**config.mk**
```make
export PLATFORM = ihp-sg13g2
export DESIGN_NAME = obi_mem_arbiter
export DESIGN_NICKNAME = d
export VERILOG_FILES = /design/src/rtl/obi_mem_arbiter.sv
export SDC_FILE = /design/constraint.sdc
export NUM_CORES = 1
export LEC_CHECK = 0
export BUFFER_PORTS_ARGS = -buffer_cell sg13g2_buf_2
export CORE_MARGIN = 20
export CORE_UTILIZATION = 30
export CTS_BUF_LIST = sg13g2_buf_16
export CTS_CLUSTER_SIZE = 5
export DETAILED_ROUTE_END_ITERATION = 8
export GPL_TIMING_DRIVEN = 0
export PLACE_DENSITY_LB_ADDON = 0.1
export SLEW_MARGIN = 20
export SYNTH_ARGS = -nofsm -noshare
export SYNTH_HDL_FRONTEND = slang
export SYNTH_SLANG_ARGS = --single-unit
export TNS_END_PERCENT = 50
```
**constraint.sdc**
```tcl
create_clock -name clk_i -period 2.1 [get_ports clk_i]
set_clock_uncertainty 0.1 [all_clocks]
set_input_delay 0.63 -clock clk_i [delete_from_list [all_inputs] [get_ports clk_i]]
set_output_delay 0.63 -clock clk_i [all_outputs]
set_load 0.02 [all_outputs]
```
**src/rtl/obi_mem_arbiter.sv**
```systemverilog
// Two-manager to one-subordinate OBI arbiter: round-robin address phase with a
// grant lock, and an in-order route FIFO that steers responses back to their manager.
module obi_mem_arbiter #(
  parameter int ADDR_WIDTH      = 32,
  parameter int DATA_WIDTH      = 32,
  parameter int MAX_OUTSTANDING = 2
) (
  input  logic                      clk_i,
  input  logic                      rst_n_i,
  input  logic [1:0]                m_req_i,
  output logic [1:0]                m_gnt_o,
  input  logic [2*ADDR_WIDTH-1:0]   m_addr_i,
  input  logic [1:0]                m_we_i,
  input  logic [2*DATA_WIDTH/8-1:0] m_be_i,
  input  logic [2*DATA_WIDTH-1:0]   m_wdata_i,
  output logic [1:0]                m_rvalid_o,
  input  logic [1:0]                m_rready_i,
  output logic [DATA_WIDTH-1:0]     m_rdata_o,
  output logic                      s_req_o,
  input  logic                      s_gnt_i,
  output logic [ADDR_WIDTH-1:0]     s_addr_o,
  output logic                      s_we_o,
  output logic [DATA_WIDTH/8-1:0]   s_be_o,
  output logic [DATA_WIDTH-1:0]     s_wdata_o,
  input  logic                      s_rvalid_i,
  output logic                      s_rready_o,
  input  logic [DATA_WIDTH-1:0]     s_rdata_i,
  output logic                      resp_err_o
);

  localparam int BE_WIDTH = DATA_WIDTH / 8;
  localparam int PTR_W    = (MAX_OUTSTANDING > 1) ? $clog2(MAX_OUTSTANDING) : 1;
  localparam int CNT_W    = $clog2(MAX_OUTSTANDING + 1);

  logic [MAX_OUTSTANDING-1:0] route_reg;
  logic [PTR_W-1:0]           wr_ptr_reg;
  logic [PTR_W-1:0]           rd_ptr_reg;
  logic [CNT_W-1:0]           count_reg;
  logic                       rr_last_reg;
  logic                       lock_valid_reg;
  logic                       lock_sel_reg;

  logic [ADDR_WIDTH-1:0] m_addr  [2];
  logic [BE_WIDTH-1:0]   m_be    [2];
  logic [DATA_WIDTH-1:0] m_wdata [2];

  logic sel;
  logic not_full;
  logic has_out;
  logic head;
  logic push;
  logic pop;
  logic resp_fwd;

  function automatic logic [PTR_W-1:0] ptr_inc(input logic [PTR_W-1:0] p);
    return (p == PTR_W'(MAX_OUTSTANDING - 1)) ? '0 : p + PTR_W'(1);
  endfunction

  always_comb begin
    sel = 1'b0;
    if (lock_valid_reg)         sel = lock_sel_reg;
    else if (m_req_i == 2'b10)  sel = 1'b1;
    else if (m_req_i == 2'b11)  sel = ~rr_last_reg;
  end

  assign not_full = (count_reg < CNT_W'(MAX_OUTSTANDING));
  assign has_out  = (count_reg != '0);
  assign head     = route_reg[rd_ptr_reg];

  // Outputs are gated by rst_n_i so they drop in the same instant reset asserts.
  assign s_req_o   = rst_n_i && m_req_i[sel] && not_full;
  assign s_addr_o  = m_addr[sel];
  assign s_we_o    = m_we_i[sel];
  assign s_be_o    = m_be[sel];
  assign s_wdata_o = m_wdata[sel];
  assign push      = s_req_o && s_gnt_i;

  assign s_rready_o = rst_n_i && (has_out ? m_rready_i[head] : 1'b1);
  assign resp_fwd   = rst_n_i && s_rvalid_i && has_out;
  assign pop        = resp_fwd && s_rready_o;
  assign resp_err_o = rst_n_i && s_rvalid_i && !has_out;
  assign m_rdata_o  = s_rdata_i;

  genvar gi;
  generate
    for (gi = 0; gi < 2; gi++) begin : g_mgr
      assign m_addr[gi]     = m_addr_i[gi*ADDR_WIDTH +: ADDR_WIDTH];
      assign m_be[gi]       = m_be_i[gi*BE_WIDTH +: BE_WIDTH];
      assign m_wdata[gi]    = m_wdata_i[gi*DATA_WIDTH +: DATA_WIDTH];
      assign m_gnt_o[gi]    = push && (sel == 1'(gi));
      assign m_rvalid_o[gi] = resp_fwd && (head == 1'(gi));
    end
  endgenerate

  always_ff @(posedge clk_i or negedge rst_n_i) begin
    if (!rst_n_i) begin
      route_reg      <= '0;
      wr_ptr_reg     <= '0;
      rd_ptr_reg     <= '0;
      count_reg      <= '0;
      rr_last_reg    <= 1'b1;
      lock_valid_reg <= 1'b0;
      lock_sel_reg   <= 1'b0;
    end else begin
      // Hold the subordinate address phase stable until it is granted.
      if (push) begin
        lock_valid_reg <= 1'b0;
      end else if (s_req_o) begin
        lock_valid_reg <= 1'b1;
        lock_sel_reg   <= sel;
      end

      if (push) begin
        route_reg[wr_ptr_reg] <= sel;
        wr_ptr_reg            <= ptr_inc(wr_ptr_reg);
        rr_last_reg           <= sel;
      end
      if (pop) begin
        rd_ptr_reg <= ptr_inc(rd_ptr_reg);
      end

      case ({push, pop})
        2'b10:   count_reg <= count_reg + CNT_W'(1);
        2'b01:   count_reg <= count_reg - CNT_W'(1);
        default: count_reg <= count_reg;
      endcase
    end
  end

endmodule
```
# ---- Word-level counts from Yosys, hierarchy flattened
# Index checks and enable logic that the tools add are counted.
dict set report word_totals {
  input_bits 178
  elab_cells 74
  out_inout_bits 108
  reg_bits 9
}
dict set report classes {
  n_mux 29
  bitwise 5
  n_reduce_logical 18
  eq_ne 4
  magnitude_cmp 7
  add_sub_neg 4
}
# op n
set ops {}
lappend ops {{two-way mux 32 bit} 6}
lappend ops {{two-way mux 1 bit} 17}
lappend ops {{logical AND 1 bit} 13}
lappend ops {{two-way mux 4 bit} 3}
lappend ops {{< comparator 1 x 2 -> 1 bit, second input constant} 4}
lappend ops {{equality test 2 bit, second input constant} 3}
lappend ops {{nonzero test 2 bit} 3}
lappend ops {{NOT 1 bit} 4}
lappend ops {{case mux 2 bit (2 select lines)} 1}
lappend ops {{adder 1 bit, second input constant} 2}
lappend ops {{adder 2 x 1 -> 2 bit, second input constant} 1}
lappend ops {{bitwise mux 2 bit} 1}
lappend ops {{equality test 2 x 1 -> 1 bit, second input constant} 1}
lappend ops {{>= comparator 2 bit, second input constant} 1}
lappend ops {{< comparator 2 bit, second input constant} 1}
lappend ops {{NOT 1 -> 2 bit} 1}
lappend ops {{AND reduction 2 bit} 1}
lappend ops {{subtractor 2 x 1 -> 2 bit, second input constant} 1}
lappend ops {{demux 1 bit (select 1 bit)} 1}
lappend ops {{>= comparator 1 bit, second input constant} 1}
lappend ops {{zero test 1 bit} 1}

# ---- Depth between registers and ports, before layout
# Gate-level depths: netlist of run 1.
dict set report logic_depth {
  ltp_word 11
  depth_mapped 6
  mapped_depth_nobuf 5
}

# ---- Worst setup path before layout of run 1
# Ideal clock, no wire load.
dict set report synth_timing {
  path_type {input to output}
  startpoint {input port m_req_i[0]}
  endpoint {output port s_addr_o[0]}
  t_arrival_ns 1.271
  path_buffers 2
  path_stages 5
  required_time_ns 1.370
  setup_slack_ns 0.099
  cell_sequence {nor2b_1 o21ai_1 buf_4 buf_8 mux2_1}
}
dict set report synth_via {
  elab_chain_cells 8
  elab_cells_between_ends 9
  cone_classes {2 x eq/ne; 6 x mux; 1 x bitwise}
}
# element line_no
set synth_lines {}
lappend synth_lines {{start: declaration} 10} ;# input logic [1:0] m_req_i,
lappend synth_lines {{equality test 2 bit} 63} ;# else if (m_req_i == 2'b11) sel = ~rr_last_reg;
lappend synth_lines {{two-way mux 1 bit} 63}
lappend synth_lines {{two-way mux 1 bit (*)} 62} ;# else if (m_req_i == 2'b10) sel = 1'b1;
lappend synth_lines {{two-way mux 1 bit (*)} 61} ;# if (lock_valid_reg) sel = lock_sel_reg;
lappend synth_lines {{NOT 1 -> 2 bit (implied by the code) (*)} 72} ;# assign s_addr_o = m_addr[sel];
lappend synth_lines {{two-way mux 32 bit (implied by the code) (*) (3 in a row)} 72}
lappend synth_lines {{end: declaration} 21} ;# output logic [ADDR_WIDTH-1:0] s_addr_o,
# Every way passes the cells marked *; elsewhere a longest branch is shown, timed or not. The select of a mux whose other input is x is not followed.

# ---- Final worst setup path of run 1
dict set report layout_timing {
  startpoint {input port m_req_i[0]}
  endpoint {output port s_be_o[2]}
}
dict set report layout_via {
  elab_chain_cells 8
  elab_cells_between_ends 9
  cone_classes {2 x eq/ne; 6 x mux; 1 x bitwise}
}
# element line_no
set layout_lines {}
lappend layout_lines {{equality test 2 bit} 63}
lappend layout_lines {{two-way mux 1 bit} 63}
lappend layout_lines {{two-way mux 1 bit (*)} 62}
lappend layout_lines {{two-way mux 1 bit (*)} 61}
lappend layout_lines {{NOT 1 -> 2 bit (implied by the code) (*)} 74} ;# assign s_be_o = m_be[sel];
lappend layout_lines {{two-way mux 4 bit (implied by the code) (*) (3 in a row)} 74}
lappend layout_lines {{end: declaration} 23} ;# output logic [DATA_WIDTH/8-1:0] s_be_o,
# Marks and branches as above.

==> results.yml, run 1 <==
timing:
  hold_viol_final: 0
  fmax_mhz: 441
  period_share_pct: 108
  setup_viol: 71
  timing.final.max_slew_violations: 0
  setup_slack_ns: -0.166
  worst_slew_pin_slew_ns: 0.191
  drv_fanout: 0
  rsz0062_at_grt: "true"
  relSlewSlack_pct: 92.4
  hold_slack_ns: 0.187
  min_period_ns: 2.27
pwr:
  power_density_nw_per_um2: 524
  p_leak_nw: 206
  vdd_drop_max_mv: 6.54
  p_int_w: 0.00215
  p_comb_share_pct: 79.8
  swShare_pct: 33.1
  seqPwrFrac_pct: 11.9
  p_switching_w: 0.00106
  pwr-share-clk_pct: 8.3
drt:
  wl_um: 17500
  drt_iter0_drc: 148
  drc: 0
  antenna_left: 0
  vias: 2335
  routedWlPerCell_um: 40.0
  viasPerCell: 5.33
  first_pass_iters: 4
clocking:
  clk_pin_slew_ns: 0.02
  htreeDepth: 1
  clk_path_buf_depth: 2
  clock_latency_ns: 0.12
  cts_tree: "done"
  cts_buffers: 3
  holdBufCountCts: 0
  cts_sinks: 9
  root_buffer: "buf_16"
grt:
  grt_pass1_vias: 2264
  antenna_found_initial: 0
  grt_pass1_wl_um: 22200
  grt_overflow: 0
  grt_usage_pct: 12.3
  grt_max_degree: 9
worst_setup_path:
  reg2reg_slack_ns: 0.94
  crit_path_end_kind: "output port"
  path_delay_family: "buffers and inverters"
  critical_path_required_ns: 1.37
  regToRegEndpoint: "route_reg[0]"
  path_buf_inv: 6
  r2r-start: "lock_sel_reg"
  cp_cell_sequence: "buf_16, nor2b_2, o21ai_1, buf_4, buf_16, buf_8, buf_16, mux2_1, buf_2"
  critPathMaxStageDelay_ns: 0.17
  arrival_ns: 1.54
  cp_max_fo: 8
  cp_slowest_cell: "mux2_1"
  critical_path_class: "input pin to output port"
  cp_common_cell: "buf_16"
  start_kind: "input pin"
  reg2regPathDepth: 6
worst_hold_path:
  hp-start: "rd_ptr_reg"
  hold_end: "rd_ptr_reg"
  holdPathStages: 1
  hold_path.class: "flop to flop"
yosys:
  synth_area_leader_cell: "mux2_1"
  syn-cell-area_um2: 2540
  synthTopCellsByArea: "mux2_1 52%, dfrbpq_1 17%, buf_1 9.1%, buf_8 5.6%, nor2_1 2.0%"
  yosysSeqAreaShare_pct: 17.3
  ys_types: 20
  synth_warnings: 1
  syn_avg_cell_area_um2: 15.7
  syn_inst: 162
  syn_nets: 340
  synth_common_cells: "73 x mux2_1, 32 x buf_1, 9 x dfrbpq_1"
  synth_top_area_share_pct: 52.1
  synth-seq-cells: 9
  synth_flop_cell: "dfrbpq_1"
  yosysMostFrequentCell: "mux2_1"
final_layout:
  final_cells: 438
  diodes: 0
  n_fill_cell: 305
  nets: 617
  utilization_pct: 77.0
  drive_gt1_share_pct: 64.6
  area_growth_pct: 142
run_status:
  status: "complete, but fails checks"
  violations: "setup timing"
placed_design:
  dp.cells: 425
  hpwl_um: 13700
  portBuffers: 253
  gp_congestion: 0.701
  dpl_worst_slack_ns: -0.617
floorplan:
  initial_core_util_pct: 31.9
  die_area_um2: 17400
  die_x_um: 132
  fp.dieH_um: 132
  io_pins: 286
  rows: 23
  n_tap_cell: 0
  design.core.area_um2: 7970
job:
  drv_cap: 0
[worst max path at each step]
| stage | end | depth (start not counted) | from |
|---|---|---|---|
| floorplan | s_addr_o[0] | 5 | m_req_i[0] |
| global placement | m_gnt_o[1] | 6 | rst_n_i |
| detailed placement | s_addr_o[13] | 9 | m_req_i[1] |
| CTS | s_addr_o[5] | 9 | m_req_i[0] |
| global route | s_addr_o[2] | 9 | m_req_i[0] |
| finish | s_be_o[2] | 9 | m_req_i[0] |
[what timing repair did]
| item | CTS | global route |
|---|---|---|
| endpoints found under the setup margin | 67 | 72 |
| resized for setup | 62 | 26 |
| pin swaps | 1 | 1 |
| setup buffers | 4 | 5 |
| gates cloned | 0 | 0 |
[layer usage]
layer   part of all wire, %  wire length [um]  track usage, %
Metal2                   52              9180            31.5
Metal4                  4.7               816            1.05
Metal3                   43              7540            18.5
Metal5                    0                 0               0
[power by group through the flow]
stage / Combinational, W / Clock [W] / Sequential (W)
finish: 0.00256 / 0.000268 / 0.000383
global route: 0.00265 / 0.000279 / 0.000391
CTS: 0.00231 / 0.000269 / 0.000383
detailed placement: 0.00171 / 0 / 0.000384
global placement: 0.00167 / 0 / 0.000382
floorplan: 0.00113 / 0 / 0.000371
[worst register-to-register path, stage delays in order (launching register included)]
cell and delay [ns]:
dfrbpq_1 0.19, nand2b_1 0.09, a21oi_1 0.14, or3_1 0.18, buf_2 0.11, nor2_1 0.07
mux2_1 0.17
[per-stage QoR]
stage | TNS (ns) | instance area, um^2 | total power [W]
floorplan | 0 | 2540 | 0.00150
global placement | -5.02 | 4840 | 0.00205
detailed placement | -32.87 | 4910 | 0.00209
CTS | -7.87 | 5810 | 0.00296
global route | -12.10 | 6140 | 0.00332
finish | -8.16 | 6140 | 0.00322
[cell type report]
class	count	area [um^2]	share of cell area, %
Sequential cell	9	441	7.18
Multi-Input combinational cell	110	1700	27.7
Clock inverter	1	5.44	0.0887
Timing Repair Buffer	272	3320	54.0
Clock buffer	3	136	2.22
Buffer	41	530	8.63
Inverter	2	10.9	0.177
[cell families after synthesis]
group,share of synthesized area (%)
mux,53.7
flops,17.3
compound gates,2.28
xor+xnor,1.71
buf+inv,16.4
simple gates,8.57
[placed cells by master, fill, tap and decap left out, types with 4 or more instances in the layout]
master,Yosys,final
nand2_1,5,5
buf_8,6,37
nor2_1,7,7
buf_16,0,17
o21ai_1,4,4
mux2_1,73,72
buf_4,1,6
buf_1,32,39
dfrbpq_1,9,9
buf_2,2,217
Note: power is estimated with default switching activity, not from simulation.
==> inputs of run 2 (changes only) <==
--- a/config.mk
+++ b/config.mk
@@ -13,6 +13,7 @@
 export DETAILED_ROUTE_END_ITERATION = 8
 export GPL_TIMING_DRIVEN = 0
 export PLACE_DENSITY_LB_ADDON = 0.1
+export RECOVER_POWER = 100
 export SLEW_MARGIN = 20
 export SYNTH_ARGS = -nofsm -noshare
 export SYNTH_HDL_FRONTEND = slang
==> results.yml, run 2 (synthesis gave the netlist of run 1 again) <==
run_status:
  status: "complete, but fails checks"
  violations: "setup timing"
placed_design:
  hpwl_um: 13700
  gp_congestion: 0.701
  place_area_um2: 4910
  portBuffers: 253
grt:
  grt_pass1_wl_um: 22200
  grt_overflow: 0
  grt_usage_pct: 12.3
  grt_max_degree: 9
  antenna_found_initial: 0
  grt_pass1_vias: 2264
timing:
  tns_ns: -8.21
  min_period_ns: 2.27
  worst_slew_pin_slew_ns: 0.194
  setup_viol: 71
  drv_fanout: 0
  period_share_pct: 108
  timing.final.max_slew_violations: 0
  relSlewSlack_pct: 92.3
  rsz0062_at_grt: "true"
  fmax_mhz: 441
  hold_viol_final: 0
  setup_slack_ns: -0.166
clocking:
  cts_tree: "done"
  htreeDepth: 1
  clk_pin_slew_ns: 0.02
  clk_path_buf_depth: 2
  clock_latency_ns: 0.12
  cts_buffers: 3
  root_buffer: "buf_16"
  cts_sinks: 9
  holdBufCountCts: 0
worst_setup_path:
  critical_path_required_ns: 1.37
  start_kind: "input pin"
  reg2reg_slack_ns: 0.93
  path_delay_family: "buffers and inverters"
  crit_path_end_kind: "output port"
  regToRegEndpoint: "route_reg[0]"
  critPathMaxStageDelay_ns: 0.19
  r2r-start: "lock_sel_reg"
  arrival_ns: 1.54
  critical_path_class: "input pin to output port"
  cp.depth: 9
  cp_max_fo: 8
  reg2regPathDepth: 6
  cp_slowest_cell: "mux2_1"
  path_buf_inv: 6
  cp_common_cell: "buf_16"
  cp_cell_sequence: "buf_16, nor2b_2, o21ai_1, buf_4, buf_16, buf_16, buf_16, mux2_1, buf_8"
worst_hold_path:
  holdPathStages: 1
  hold_end: "rd_ptr_reg"
  hold_path.class: "flop to flop"
  hp-start: "rd_ptr_reg"
floorplan:
  rows: 23
  fp.dieH_um: 132
  initial_core_util_pct: 31.9
  die_area_um2: 17400
  io_pins: 286
  die_x_um: 132
  n_tap_cell: 0
  design.core.area_um2: 7970
final_layout:
  nets: 617
  diodes: 0
  multi_input_area_um2: 1700
  n_fill_cell: 328
  area_growth_pct: 139
  drive_gt1_share_pct: 55.7
  layout_common_cells: "179 x buf_2, 77 x buf_1, 72 x mux2_1"
  fin_area_um2: 6070
  seq_area_um2: 441
  layout_commonest_cell: "buf_2"
drt:
  vias: 2334
  viasPerCell: 5.33
  routedWlPerCell_um: 39.9
  antenna_left: 0
  drt_iter0_drc: 169
  first_pass_iters: 4
  drc: 0
  wl_um: 17500
pwr:
  p_switching_w: 0.00106
  seqPwrFrac_pct: 11.9
  p_leak_nw: 206
  pwr-share-clk_pct: 8.4
  swShare_pct: 33.1
  p_int_w: 0.00214
  p_comb_share_pct: 79.7
  vdd_drop_max_mv: 4.95
  power_density_nw_per_um2: 528
job:
  drv_cap: 0
run 2: changes by cell type in the layout (fill, tap and decap cells not counted):
cell     before  now
buf_1        39   77
buf_2       217  179
nor2b_1       2    3
nor2b_2       2    1
run 2: routing by layer:
| metal | routed length (um) | vias up | GRT usage (%) | part of all wire, % |
|---|---|---|---|---|
| Metal5 | 0 | - | 0 | 0 |
| Metal4 | 875 | 0 | 1.05 | 5.0 |
| Metal3 | 7530 | 100 | 18.5 | 43 |
| Metal1 | - | 1093 | - | - |
| Metal2 | 9080 | 1141 | 31.5 | 52 |
run 2: per-stage QoR:
step	worst slack, ns	hold WS [ns]	total power (W)	instances	utilization (%)
2_1_floorplan	0.0994	0.168	0.00150	162	-
3_3_place_gp	-0.161	0.177	0.00205	415	60.7
3_5_place_dp	-0.617	0.184	0.00209	425	61.6
4_1_cts	-0.155	0.192	0.00296	433	72.9
5_1_grt	-0.215	0.212	0.00331	438	76.1
6_report	-0.166	0.187	0.00320	438	76.1
run 2: worst max path at each step:
stage | start | to | slack, ns
2_1_floorplan | m_req_i[0] | s_addr_o[0] | 0.1
3_3_place_gp | rst_n_i | m_gnt_o[1] | -0.16
3_5_place_dp | m_req_i[1] | s_addr_o[13] | -0.62
4_1_cts | m_req_i[0] | s_addr_o[5] | -0.15
5_1_grt | m_req_i[0] | s_addr_o[2] | -0.22
6_report | m_req_i[0] | s_addr_o[2] | -0.17
run 2: worst register-to-register path: stages (launching register included):
cell and delay (ns):
dfrbpq_1 0.19, nand2b_1 0.09, a21oi_1 0.14, or3_1 0.18, buf_2 0.11, nor2_1 0.07
mux2_1 0.17
run 2: area by class of cell:
| type | instances | area share (%) |
|---|---|---|
| timing repair buffer | 272 | 53.5 |
| multi-input combinational | 110 | 28.0 |
| buffer | 41 | 8.73 |
| sequential | 9 | 7.27 |
| clock buffer | 3 | 2.24 |
| inverter | 2 | 0.179 |
| clock inverter | 1 | 0.0897 |
run 2: timing repair:
item	in CTS	in global routing
endpoints found under the setup margin	67	72
endpoints found under the hold margin	0	0
pin swaps	1	1
setup buffers	4	5
resized for setup	62	26
run 2: power by group through the flow:
stage | clock network, W | registers, W | logic [W]
2_1_floorplan | 0 | 0.000371 | 0.00113
3_3_place_gp | 0 | 0.000382 | 0.00167
3_5_place_dp | 0 | 0.000384 | 0.00171
4_1_cts | 0.000269 | 0.000383 | 0.00231
5_1_grt | 0.000279 | 0.000390 | 0.00264
6_report | 0.000268 | 0.000381 | 0.00255
==> inputs of run 3 (changes only) <==
--- a/config.mk
+++ b/config.mk
@@ -14,6 +14,7 @@
 export GPL_TIMING_DRIVEN = 0
 export PLACE_DENSITY_LB_ADDON = 0.1
 export RECOVER_POWER = 100
+export REMOVE_ABC_BUFFERS = 1
 export SLEW_MARGIN = 20
 export SYNTH_ARGS = -nofsm -noshare
 export SYNTH_HDL_FRONTEND = slang
==> results.yml, run 3 (synthesis gave the netlist of run 1 again) <==
run_status:
  status: "complete, but fails checks"
  violations: "setup timing"
floorplan:
  fp.dieH_um: 132
  rows: 23
  initial_core_util_pct: 31.9
  die_area_um2: 17400
  io_pins: 286
  design.core.area_um2: 7970
  n_tap_cell: 0
  die_x_um: 132
pwr:
  p_leak_nw: 247
  pwr-share-clk_pct: 10.5
  power_density_nw_per_um2: 518
  p_total_w: 0.00253
  p_switching_w: 0.000879
  p_comb_share_pct: 74.4
  vdd_drop_max_mv: 2.30
  swShare_pct: 34.7
  seqPwrFrac_pct: 15.1
  p_int_w: 0.00165
drt:
  viasPerCell: 4.95
  antenna_left: 0
  wl_um: 14200
  first_pass_iters: 4
  vias: 1820
  routedWlPerCell_um: 38.5
  drt_iter0_drc: 55
  drc: 0
timing:
  worst_slew_pin_slew_ns: 0.202
  period_share_pct: 104
  timing.final.max_slew_violations: 0
  hold_slack_ns: 0.187
  rsz0062_at_grt: "true"
  hold_viol_final: 0
  min_period_ns: 2.19
  relSlewSlack_pct: 91.9
  setup_viol: 71
  drv_fanout: 0
  fmax_mhz: 457
  setup_slack_ns: -0.0896
grt:
  grt_usage_pct: 10.3
  grt_max_degree: 9
  grt_pass1_vias: 1763
  antenna_found_initial: 0
  grt_overflow: 0
  grt_pass1_wl_um: 17800
final_layout:
  layout_commonest_cell: "buf_2"
  layout_common_cells: "208 x buf_2, 72 x mux2_1, 14 x buf_8"
  drive_gt1_share_pct: 65.8
  diodes: 0
  nets: 547
  area_growth_pct: 92.6
clocking:
  cts_sinks: 9
  htreeDepth: 1
  cts_buffers: 3
  root_buffer: "buf_16"
  clk_path_buf_depth: 2
  clock_latency_ns: 0.12
  clk_pin_slew_ns: 0.02
  cts_tree: "done"
placed_design:
  gp_congestion: 0.679
  portBuffers: 221
  hpwl_um: 12900
worst_setup_path:
  critical_path_class: "input pin to output port"
  arrival_ns: 1.46
  cp_max_fo: 4
  crit_path_end_kind: "output port"
  critical_path_required_ns: 1.37
  start_kind: "input pin"
job:
  drv_cap: 0
worst_hold_path:
  hold_path.class: "flop to flop"
==> run 3: worst paths after layout <==
kind	start	end	slack, ns	depth (start not counted)
hold reg to reg	rd_ptr_reg	rd_ptr_reg	0.19	1
max in group asynchronous	rst_n_i	route_reg[0]	1.14	2
setup reg to reg	lock_sel_reg	route_reg[0]	0.90	6
hold / removal	rd_ptr_reg	rd_ptr_reg	0.19	1
min in group asynchronous	rst_n_i	count_reg[0]	0.71	2
setup / recovery	m_req_i[0]	s_wdata_o[2]	-0.09	8
==> run 3: what timing repair did <==
action	4_1_cts	5_1_grt
setup endpoints to repair	72	71
setup buffers	6	1
hold buffers	0	0
resized for setup	44	14
pin swaps	2	2
hold endpoints to repair	0	0
==> run 3: critical path: stages <==
cell	delay (ns)
buf_16	0.06
nor2b_1	0.07
o21ai_1	0.08
buf_2	0.12
buf_4	0.12
buf_4	0.11
mux2_1	0.17
buf_2	0.11
==> run 3: final cells by class <==
class / count / area, um^2
Clock buffer: 3 / 136
Clock inverter: 1 / 5.44
Fill cell: 417 / 3070
Inverter: 2 / 10.9
Multi-Input combinational cell: 110 / 1700
Sequential cell: 9 / 441
Timing Repair Buffer: 243 / 2600
==> run 3: routing by layer <==
| layer | global-route usage [%] | vias to the layer above | routed length, um |
|---|---|---|---|
| Metal3 | 19.3 | 20 | 7430 |
| Metal5 | 0 | - | 219 |
| Metal2 | 22.2 | 840 | 6330 |
| Metal4 | 0 | 4 | 203 |
| Metal1 | - | 956 | - |
==> run 3: per-stage QoR <==
| stage | setup WS, ns | cells | instance area (um^2) | utilization [%] | TNS (ns) |
|---|---|---|---|---|---|
| floorplan | -2.52 | 121 | 2140 | - | -181.51 |
| global placement | -3.52 | 342 | 4140 | 51.9 | -258.01 |
| detailed placement | -0.486 | 357 | 4250 | 53.3 | -21.80 |
| CTS | -0.150 | 367 | 4760 | 59.7 | -8.34 |
| global route | -0.139 | 368 | 4900 | 61.4 | -7.49 |
| finish | -0.0896 | 368 | 4900 | 61.4 | -3.85 |
==> run 3: power by group through the flow <==
stage	Clock, W	Combinational [W]	Sequential (W)
after floorplan	0	0.00135	0.000371
after global placement	0	0.00172	0.000383
after detailed placement	0	0.00151	0.000382
after CTS	0.000269	0.00178	0.000381
after global routing	0.000276	0.00197	0.000389
final	0.000267	0.00189	0.000382
